[src/rtl/oled_cmd_dispatcher.sv]
// Drawing-command table plus dispatcher: walks every entry on a start edge and
// serializes each valid entry into SSD1331 command bytes over a valid/ready stream.
module oled_cmd_dispatcher #(
  parameter int ENTRIES     = 8,
  parameter int WAIT_CYCLES = 1000,
  localparam int AW = (ENTRIES > 1) ? $clog2(ENTRIES) : 1
) (
  input  logic          clk,
  input  logic          rst_n,
  input  logic          WE_bar,
  input  logic [AW-1:0] Addr,
  input  logic [95:0]   DataIn,
  input  logic          start,
  output logic          busy,
  output logic          done,
  output logic [7:0]    tx_data,
  output logic          tx_dc,
  output logic          tx_valid,
  input  logic          tx_ready
);

  localparam int WW = (WAIT_CYCLES > 1) ? $clog2(WAIT_CYCLES) : 1;

  // Stream handshake: a byte moves on the rising edge where tx_valid && tx_ready.
  // tx_valid/tx_data are registered; once tx_valid rises, tx_data holds and
  // tx_valid stays high until that byte is taken.

  typedef enum logic [2:0] {
    S_IDLE,
    S_LOAD,
    S_FILL0,
    S_FILL1,
    S_SEND,
    S_WAIT,
    S_NEXT
  } state_t;

  state_t        state;
  logic [95:0]   table_q [ENTRIES];
  logic [95:0]   shadow;
  logic [AW-1:0] index;
  logic [3:0]    k;
  logic [3:0]    n_bytes;
  logic [WW-1:0] wait_cnt;
  logic          start_q;

  logic [95:0]   cur;
  logic [3:0]    cur_code;
  logic [3:0]    cur_n;
  logic          xfer;

  function automatic logic [3:0] byte_count(input logic [3:0] code);
    case (code)
      4'd1:    return 4'd5;
      4'd2:    return 4'd7;
      4'd3:    return 4'd8;
      4'd4:    return 4'd11;
      default: return 4'd0;
    endcase
  endfunction

  // Byte idx counts from the opcode at [87:80] downwards in 8-bit steps.
  function automatic logic [7:0] byte_at(input logic [95:0] e, input logic [3:0] idx);
    logic [6:0]  lo;
    logic [95:0] sh;
    lo = 7'd80 - {idx, 3'b000};
    sh = e >> lo;
    return sh[7:0];
  endfunction

  assign cur      = table_q[index];
  assign cur_code = cur[91:88];
  assign cur_n    = byte_count(cur_code);
  assign xfer     = tx_valid && tx_ready;
  assign tx_dc    = 1'b0;

  always_ff @(posedge clk or negedge rst_n) begin
    if (!rst_n) begin
      for (int i = 0; i < ENTRIES; i++) table_q[i] <= '0;
    end else if (!WE_bar && int'(Addr) < ENTRIES) begin
      table_q[Addr] <= DataIn;
    end
  end

  always_ff @(posedge clk or negedge rst_n) begin
    if (!rst_n) begin
      state    <= S_IDLE;
      shadow   <= '0;
      index    <= '0;
      k        <= '0;
      n_bytes  <= '0;
      wait_cnt <= '0;
      start_q  <= 1'b0;
      busy     <= 1'b0;
      done     <= 1'b0;
      tx_valid <= 1'b0;
      tx_data  <= 8'h00;
    end else begin
      start_q <= start;
      done    <= 1'b0;
      case (state)
        S_IDLE: begin
          if (start && !start_q) begin
            busy  <= 1'b1;
            index <= '0;
            state <= S_LOAD;
          end
        end
        S_LOAD: begin
          shadow   <= cur;
          n_bytes  <= cur_n;
          k        <= '0;
          wait_cnt <= '0;
          if (cur_n == 4'd0) begin
            state <= S_NEXT;
          end else if (cur_code == 4'd4) begin
            tx_data  <= 8'h26;
            tx_valid <= 1'b1;
            state    <= S_FILL0;
          end else begin
            tx_data  <= cur[87:80];
            tx_valid <= 1'b1;
            state    <= S_SEND;
          end
        end
        S_FILL0: begin
          if (xfer) begin
            tx_data <= {7'b0, shadow[92]};
            state   <= S_FILL1;
          end
        end
        S_FILL1: begin
          if (xfer) begin
            tx_data <= shadow[87:80];
            state   <= S_SEND;
          end
        end
        S_SEND: begin
          if (xfer) begin
            if (k == n_bytes - 4'd1) begin
              tx_valid <= 1'b0;
              wait_cnt <= '0;
              state    <= S_WAIT;
            end else begin
              k       <= k + 4'd1;
              tx_data <= byte_at(shadow, k + 4'd1);
            end
          end
        end
        S_WAIT: begin
          // WAIT_CYCLES of 0 or 1 both spend exactly one cycle here.
          if (WAIT_CYCLES <= 1 || wait_cnt == WW'(WAIT_CYCLES - 1)) begin
            state <= S_NEXT;
          end else begin
            wait_cnt <= wait_cnt + 1'b1;
          end
        end
        S_NEXT: begin
          if (index == AW'(ENTRIES - 1)) begin
            done  <= 1'b1;
            busy  <= 1'b0;
            state <= S_IDLE;
          end else begin
            index <= index + 1'b1;
            state <= S_LOAD;
          end
        end
        default: state <= S_IDLE;
      endcase
    end
  end

endmodule

[config.mk]
export PLATFORM = asap7
export DESIGN_NAME = oled_cmd_dispatcher
export DESIGN_NICKNAME = d
export VERILOG_FILES = /design/src/rtl/oled_cmd_dispatcher.sv
export SDC_FILE = /design/constraint.sdc
export NUM_CORES = 1
export LEC_CHECK = 0
export BUFFER_PORTS_ARGS = -buffer_cell BUFx4_ASAP7_75t_R
export CORE_ASPECT_RATIO = 0.9
export CORE_MARGIN = 1
export CORE_UTILIZATION = 35
export CORNER = BC
export DETAILED_ROUTE_END_ITERATION = 7
export GPL_TIMING_DRIVEN = 0
export PLACE_DENSITY_LB_ADDON = 0.1
export RECOVER_POWER = 25
export SYNTH_ARGS = -nofsm -noshare
export SYNTH_HDL_FRONTEND = slang
export SYNTH_SLANG_ARGS = --single-unit
[constraint.sdc]
# times in ps, capacitances in fF
create_clock -name clk -period 465 [get_ports clk]
set_input_delay 93 -clock clk [delete_from_list [all_inputs] [get_ports clk]]
set_output_delay 93 -clock clk [all_outputs]
set_load 2 [all_outputs]
==> results.toml, run 1 <==
[outcome]
status = "finished, violations left"
violations = "capacitance limit, slew limit"

[global_routing]
grt_pass1_vias = 40900
grt_use_m4_pct = 2.42
grt_pass1_wl_um = 27800
grtUsageTotal_pct = 11.0
gr-total-overflow = 0
use_m3_pct = 20.8
grt_use_m2_pct = 29.6
busiest_layer = "M2"
grt_max_degree = 127

[placement]
port_buffers = 114
dpl_worst_slack_ps = 103
dp.final_hpwl_um = 13800
gp_congestion = 0.583

[sta]
period_needed_ps = 435
slew_headroom_pct = -56.5
fin_ws_ps = 30.3
rsz0062_at_grt = "no"
max_freq_mhz = 2300
drv_slew = 245
finalClockSkew_ps = 9.52
tightest_slew_ps = 501
setup_viol = 0
finalHoldViolations = 0
fin_crit_sh_pct = 93.5

[layout]
layout_commonest_cell = "AO21x1"
final_nets = 5816
area_growth_pct = 13.6
diodes = 0
fillers = 9779
drive_above_1_share_pct = 24.9
final_cell_mix = "1094 x AO21x1, 900 x DFFASRHQNx1, 900 x TIEHIx1"
utilization_pct = 40.0

[critical_path]
r2r_end = "shadow[8]$_DFFE_PN0P_"
critical_path.endpoint_type = "async pin"
worstSetupPathType = "in2async"
r2r_setup_slack_ps = 95
crit_path_start_kind = "primary input"
required_ps = 561
reg2reg_from = "index[0]$_DFFE_PN0P_"
arrival_ps = 530
crit_path_max_fanout = 114
rr_worst_depth = 10

[route]
via_per_inst = 7.81
ant_nets = 0
wl_per_cell_um = 3.22
drtIter0Drc = 1337
dr.pass1.iters = 5
wirelength_um = 19700
via_count = 47900
post-route-drc-count = 0

[clocking]
cts.sink_count = 900
clockBufferDepth = 3
post-cts-setup-buffer-count = 0
cts_made_buffers = 49
cts_root_buf = "BUFx16f"
cts_tree = "built"
htree_levels = 2
hold_buffers = 0
worstSkewPairLatency_ps = 79
path_clk_slew_ps = 17
cts_resized = 0

[synthesis]
syn_area_per_cell_um2 = 0.144
yosysWarnings = 1
synthFlopType = "DFFASRHQNx1"
ys_seq_elements = 900
async_flop_share_pct = 100
synth_area_um2 = 669
synthCells = 4636
synth.distinct_cells = 41
ys_seq_area_share_pct = 51.0

[die]
rows = 153
die_w_um = 48.1
fp.dieH_um = 43.5
ioPinCount = 116
die_area_um2 = 2090
core_area_um2 = 1900
initial_core_util_pct = 35.2

[power]
ir_drop_mv = 4.98
p_per_area_nw_per_um2 = 16700
p_leak_nw = 365

[min_path]
hp-class = "in2async"

[run]
drv_cap = 1
-- critical path, stage by stage --
cell and delay, ps:
BUFx12 17, BUFx2 35, BUFx16f 23, BUFx16f 33
BUFx24 39, BUFx24 47
-- power breakdown --
group	total, mW	switching [mW]	leakage (nW)	internal [mW]
combinational	5.97	2.98	235	2.99
clock	2.67	1.06	25.9	1.61
sequential	4.05	0.533	104	3.52
-- Yosys cell counts (2+ instances only) --
cell type	n	area share, %
AO31x2	8	0.28
BUFx4f	3	0.052
AO221x1	14	0.31
BUFx6f	4	0.087
AOI211x1	2	0.052
NOR2x1	693	9.1
OR4x1	4	0.061
OAI21x1	106	1.8
OA22x2	3	0.065
AND4x1	3	0.046
XNOR2x2	7	0.17
INVx1	258	1.7
OA21x2	34	0.52
AO32x1	2	0.035
AND3x1	27	0.35
NOR3x1	3	0.072
BUFx3	7	0.092
OR3x1	127	1.7
DFFASRHQNx1	900	51
AOI21x1	8	0.14
AND2x2	388	5.1
INVx2	2	0.017
AO21x1	1094	14
OA211x2	315	5.5
BUFx2	351	3.8
OR2x2	96	1.3
NAND2x1	163	2.1
-- kinds of logic (layout without fill, tap and decap cells) --
family / after synthesis / after routing / synth area share (%)
compound gates: 1591 / 1591 / 23.2
simple gates: 1509 / 1509 / 19.8
flops: 900 / 900 / 51.0
buf+inv: 626 / 835 / 5.78
xor+xnor: 8 / 8 / 0.194
other cells: 2 / 901 / 0.0131
-- cell type report --
class                   count  area, um^2  area share [%]
tie cells                 901        39.4            5.19
repair buffers            126        14.8            1.95
well taps                 383        11.2            1.47
clock inverters             5       0.408          0.0537
clock buffers              78        25.3            3.33
inverters                 260        11.4            1.50
multi-input cells        3108         289            38.0
flip-flops and latches    900         341            44.9
plain buffers             366        27.2            3.58
-- layer usage --
metal / routed length (um) / up-vias / part of all wire [%]
M1: - / 16700 / -
M2: 8640 / 28300 / 44
M3: 9020 / 2616 / 46
M4: 1740 / 193 / 8.8
M5: 323 / 0 / 1.6
M6: 0 / 0 / 0
M7: 0 / - / 0
-- sequential cells by signal (all words and copies together) (netlist names) --
register,count
shadow,96
start_q,1
tx_data,8
done,1
k,4
n_bytes,4
wait_cnt,10
busy,1
tx_valid,1
table_q,768
index,3
state,3
-- how the worst max path moves through the flow --
stage / start / endpoint / slack, ps / cells after the start
floorplan: k[3]$_DFFE_PN0P_ / tx_data[5]$_DFFE_PN0P_ / 215 / 8
global placement: rst_n / table_q[82]$_DFFE_PN0P_ / -468 / 1
detailed placement: rst_n / table_q[274]$_DFFE_PN0P_ / 103 / 5
CTS: index[0]$_DFFE_PN0P_ / shadow[13]$_DFFE_PN0P_ / 103 / 10
global route: rst_n / table_q[80]$_DFFE_PN0P_ / 61 / 7
finish: rst_n / table_q[370]$_DFFE_PN0P_ / 30 / 6
-- per-stage QoR --
step                total power [mW]  TNS (ps)  instance area, um^2  std cells  hold WS, ps
floorplan                       8.90         0                  708       5535         35.8
detailed placement              10.0         0                  734       6040         37.4
global placement                10.1   -280849                  731       6032         37.2
global route                    13.1         0                  760       6127         20.8
CTS                             12.7         0                  760       6123         11.7
finish                          12.7         0                  760       6127         23.8
Note: power is estimated with default switching activity, not from simulation.
==> run 2, diff against run 1 <==
- ABC_AREA: unset -> 1
==> run 2 against run 1 <==
Against the previous run: highest routed layer is now M6; the run still ends with capacitance limit, slew limit unresolved; critical path type unchanged; largest cell class unchanged; synthesized area increased by 0.53%; core utilization about the same; via count increased by 2.8%.
==> results.toml, run 2 <==
[min_path]
hold_depth = 1
hp-class = "in2reg"

[route]
wirelength_um = 21700
wl_per_cell_um = 3.57
drtIter0Drc = 1155
dr.pass1.iters = 5
ant_nets = 0
via_per_inst = 8.09
via_count = 49200
post-route-drc-count = 0

[layout]
final_nets = 5770
final_cell_mix = "900 x DFFASRHQNx1, 900 x TIEHIx1, 717 x AO21x1"
largest_registers = "table_q (768), shadow (96), wait_cnt (10)"
fillers = 9766
area_growth_pct = 13.5
diodes = 0
layoutNonFillerInstCount = 6085
regMostFlops = "table_q"
design_area_um2 = 763
utilization_pct = 40.0
largest_reg_flops = 768
multiInputGateArea_um2 = 286
drive_above_1_share_pct = 26.1
regArea_um2 = 341

[power]
p_per_area_nw_per_um2 = 17000
p_leak_nw = 357
ir_drop_mv = 5.19

[global_routing]
grt_max_degree = 138
grtUsageTotal_pct = 12.0
grt_pass1_vias = 40900
grt_pass1_wl_um = 29800
gr-total-overflow = 0

[die]
ioPinCount = 116
fp.dieH_um = 43.6
initial_core_util_pct = 35.3
rows = 153
core_area_um2 = 1910
die_w_um = 48.2
die_area_um2 = 2100

[placement]
placed_cells = 5995
port_buffers = 114
dp.final_hpwl_um = 15000
placed_cell_area_um2 = 738
gp_congestion = 0.583

[clocking]
post-cts-setup-buffer-count = 0
worstSkewPairLatency_ps = 80
hold_buffers = 0
path_clk_slew_ps = 12
htree_levels = 2
clockBufferDepth = 3
cts_tree = "built"
cts_made_buffers = 49
cts_root_buf = "BUFx16f"
cts.sink_count = 900
cts_resized = 0

[sta]
rsz0062_at_grt = "no"
slew_headroom_pct = -42.8
finalHoldViolations = 0
period_needed_ps = 365
max_freq_mhz = 2740
tightest_slew_ps = 457
finalClockSkew_ps = 9.89
setup_viol = 0
fin_crit_sh_pct = 78.6
drv_slew = 246

[synthesis]
synth.area.top_cells = "DFFASRHQNx1 51%, OA21x2 11%, AO21x1 9.3%, NAND2x1 8.8%, NOR2x1 4.0%"
async_flop_share_pct = 100
synthCells = 4591
syn_area_per_cell_um2 = 0.146
yosys-top-cells-count = "900 x DFFASRHQNx1, 717 x AO21x1, 706 x OA21x2, 679 x NAND2x1, 399 x INVx1"
synth_area_um2 = 672
yosys.area.top_type_share_pct = 50.7
synth_largest_area_cell = "DFFASRHQNx1"
synth_most_common_cell = "DFFASRHQNx1"
ys_seq_area_share_pct = 50.7
ys_seq_elements = 900
yosysWarnings = 1
synth.distinct_cells = 41
synthFlopType = "DFFASRHQNx1"

[critical_path]
required_ps = 564
crit_path_max_fanout = 132
rr_worst_depth = 10
crit_path_start_kind = "primary input"
critical_path.endpoint_type = "async pin"
arrival_ps = 464
worstSetupPathType = "in2async"

[outcome]
status = "finished, violations left"
violations = "capacitance limit, slew limit"

[run]
drv_cap = 2
==> run 2: cell types whose count changed after synthesis, moves of 11 or more <==
cell and delta:
AND2x2 -364, OR3x1 -127, OA211x2 -171, INVx1 +141
OR2x2 -96, AOI21x1 +45, AO22x1 +11, NOR2x1 -387
AO21x1 -377, OAI22x1 +85, BUFx2 -33, NAND2x1 +516
NOR2x2 +26, OA21x2 +672
==> run 2: layout make-up <==
class / instances / area share, %
Buffer: 344 / 3.42
Clock buffer: 74 / 3.29
Clock inverter: 13 / 0.140
Inverter: 413 / 2.41
Multi-Input combinational cell: 2932 / 37.5
Sequential cell: 900 / 44.7
Tap cell: 383 / 1.46
Tie cell: 901 / 5.17
Timing Repair Buffer: 125 / 1.86
==> run 2: report_power, final <==
group | internal, mW | switching [mW]
registers | 3.56 | 0.519
logic | 2.77 | 3.41
clock network | 1.61 | 1.09
==> run 2: cell families after synthesis <==
group / Yosys count / share of synthesized area (%)
DFF: 900 / 50.7
other: 2 / 0.0130
xor gates and xnor gates: 10 / 0.239
AOI/OAI and AO/OA: 1828 / 27.6
and+or+nand+nor: 1094 / 14.8
buffers and inverters: 757 / 6.66
==> run 2: worst paths after layout <==
check                                         from                        to  slack, ps
min                                          start         start_q$_DFF_PN0_         25
max                                          rst_n          busy$_DFFE_PN0P_        100
max in group clk              index[0]$_DFFE_PN0P_    shadow[25]$_DFFE_PN0P_        124
min in group asynchronous                    rst_n  table_q[735]$_DFFE_PN0P_         53
min reg2reg                wait_cnt[9]$_DFFE_PN0P_   wait_cnt[9]$_DFFE_PN0P_         39
max reg2reg                   index[0]$_DFFE_PN0P_    shadow[25]$_DFFE_PN0P_        124
==> run 2: metrics by stage <==
step                      hold WS, ps  power, mW  TNS [ps]  worst slack, ps
final                            24.6       13.0         0             99.7
after global routing             20.2       13.3         0             91.8
after CTS                        11.2       13.0         0              155
after detailed placement         38.4       10.3         0              144
after global placement           38.2       10.4   -278906             -409
after floorplan                  36.8       8.99         0              227
==> run 2: metal layers <==
| layer | global-route usage, % | vias up | wire, um |
|---|---|---|---|
| M1 | - | 16400 | - |
| M2 | 31.3 | 29700 | 9120 |
| M3 | 23.5 | 2876 | 10200 |
| M4 | 2.77 | 215 | 2000 |
| M5 | 1.63 | 4 | 400 |
| M6 | 0 | 0 | 3 |
| M7 | 0 | - | 0 |
==> run 2: critical path, stage by stage <==
cell	delay [ps]
BUFx4	14
BUFx2	46
BUFx24	45
BUFx3	84
==> run 3, diff against run 2 <==
- ABC_AREA: 1 -> 0
- clock period: 465 -> 350 ps (I/O delays scaled with it)
==> run 3 against run 2 <==
Against the previous run: critical path depth up 3; die area is 0.51% lower; sequential power increased by 32%; clock-buffer cell count is 4 higher; routed wire length shrank 9.1%; clock power rose by 31%; first-iteration DRC count grew 14%; total power grew 30%; final area decreased by 0.14%; the run ends with capacitance limit, slew limit, setup timing unresolved; worst setup slack worse by 130 ps.
==> results.toml, run 3 (synthesized netlist as in run 1, its figures left out) <==
[route]
wirelength_um = 19800
dr.pass1.iters = 4
wl_per_cell_um = 3.22
drtIter0Drc = 1311
ant_nets = 0
post-route-drc-count = 0
via_per_inst = 7.80
via_count = 47900

[sta]
fin_crit_sh_pct = 109
setup_tns_ps = -2543
rsz0062_at_grt = "no"
slew_headroom_pct = -52.5
setup_viol = 133
drv_slew = 240
finalHoldViolations = 0
finalClockSkew_ps = 9.96
max_freq_mhz = 2620
fin_ws_ps = -31.9
tightest_slew_ps = 488
period_needed_ps = 382
hold_ws_ps = 12.8

[global_routing]
gr-total-overflow = 0
grt_pass1_vias = 40900
grt_max_degree = 127
grtUsageTotal_pct = 11.0
grt_pass1_wl_um = 27800

[critical_path]
critical_path.endpoint_type = "async pin"
crit_path_max_fanout = 113
cp-endpoint = "table_q[764]$_DFFE_PN0P_"
crit_path_cell_trace = "BUFx2 > BUFx12 > BUFx16f > BUFx16f > BUFx16f > BUFx24 > BUFx10"
reg2reg_from = "index[1]$_DFFE_PN0P_"
arrival_ps = 468
worstSetupPathType = "in2async"
cpPeakStageDelay_ps = 57
timing.critical_path.buf_inv = 7
crit_cells = 7
startpoint = "rst_n"
crit_top_cell = "BUFx16f"
r2r_setup_slack_ps = 2
path_delay_family = "buffers and inverters"
rr_worst_depth = 9
r2r_end = "shadow[32]$_DFFE_PN0P_"
cp_slowest_cell = "BUFx10"
crit_path_start_kind = "primary input"
required_ps = 436

[die]
rows = 153
initial_core_util_pct = 35.2
fp.dieH_um = 43.5
ioPinCount = 116
core_area_um2 = 1900
die_area_um2 = 2090
die_w_um = 48.1

[clocking]
post-cts-setup-buffer-count = 0
worstSkewPairLatency_ps = 79
cts_tree = "built"
htree_levels = 2
clockBufferDepth = 3
path_clk_slew_ps = 18
cts_made_buffers = 49
cts.sink_count = 900
cts_root_buf = "BUFx16f"

[outcome]
violations = "capacitance limit, slew limit, setup timing"
status = "finished, violations left"

[power]
switching_share_pct = 36.0
p_per_area_nw_per_um2 = 22200
ir_drop_mv = 6.61
clockPowerShare_pct = 21.0
p_switching_mw = 6.08
intPower_mw = 10.8
pwr-share-comb_pct = 47.1
pwr-share-seq_pct = 31.9
p_leak_nw = 367

[layout]
largest_reg_flops = 768
fillers = 9769
final_cell_mix = "1094 x AO21x1, 900 x DFFASRHQNx1, 900 x TIEHIx1"
final_nets = 5821
diodes = 0
area_growth_pct = 13.9
layout_commonest_cell = "AO21x1"
multiInputGateArea_um2 = 289
drive_above_1_share_pct = 25.0
regArea_um2 = 341
regMostFlops = "table_q"
largest_registers = "table_q (768), shadow (96), wait_cnt (10)"
design_area_um2 = 762

[min_path]
hold_depth = 2
hp-class = "in2reg"

[placement]
port_buffers = 114
placed_cell_area_um2 = 734
gp_congestion = 0.583
dp.final_hpwl_um = 13800

[run]
drv_cap = 1
[run 3: changes by cell type in the layout (fill, tap and decap cells not counted), sizes merged, moves of 128 or more]
cell	before	now
AND2	24	388
AO21	717	1094
INV	426	265
NAND2	686	163
NOR2	332	693
OA21	706	34
OA211	144	315
OR3	0	128
[run 3: power groups by stage]
stage                     sequential (mW)  clock (mW)  combinational [mW]
after CTS                            5.38        3.59                7.93
final                                5.38        3.55                7.97
after global routing                 5.43        3.70                8.30
after detailed placement             5.45           0                7.90
after floorplan                      5.36           0                6.46
after global placement               5.58           0                7.88
[run 3: area by class of cell]
class | instances | area share (%)
sequential | 900 | 44.8
multi-input combinational | 3108 | 37.9
tie | 901 | 5.17
buffer | 365 | 3.59
clock buffer | 78 | 3.32
timing repair buffer | 132 | 2.19
inverter | 260 | 1.50
tap | 383 | 1.47
clock inverter | 5 | 0.0536
[run 3: per-stage QoR]
stage | instances | utilization, % | setup WS [ps] | power, mW
3_5_place_dp | 6040 | 38.6 | -8.88 | 13.3
5_1_grt | 6132 | 40.1 | 2.93 | 17.4
3_3_place_gp | 6032 | 38.5 | -560 | 13.5
2_1_floorplan | 5535 | - | 100 | 11.8
6_report | 6132 | 40.1 | -31.9 | 16.9
4_1_cts | 6126 | 40.0 | 1.10 | 16.9
[run 3: how the worst min path moves through the flow]
stage	from	to
2_1_floorplan	shadow[3]$_DFFE_PN0P_	shadow[3]$_DFFE_PN0P_
3_3_place_gp	shadow[44]$_DFFE_PN0P_	shadow[44]$_DFFE_PN0P_
3_5_place_dp	shadow[44]$_DFFE_PN0P_	shadow[44]$_DFFE_PN0P_
4_1_cts	DataIn[65]	table_q[161]$_DFFE_PN0P_
5_1_grt	DataIn[25]	table_q[25]$_DFFE_PN0P_
6_report	DataIn[21]	table_q[117]$_DFFE_PN0P_
[run 3: metal layers]
layer / up-vias / global-route usage, % / share of wire (%) / wire length [um]
M1: 16700 / - / - / -
M2: 28500 / 29.6 / 44 / 8650
M3: 2499 / 20.8 / 46 / 9080
M4: 199 / 2.42 / 8.6 / 1710
M5: 2 / 1.35 / 1.6 / 320
M6: 0 / 0 / 0 / 0
M7: - / 0 / 0 / 0
[run 3: what timing repair did]
action,4_1_cts,5_1_grt
endpoints found under the setup margin,39,149
hold buffers,3,0
pin swaps,0,0
gates resized for setup,1,6
cloned,0,3
endpoints found under the hold margin,39,0
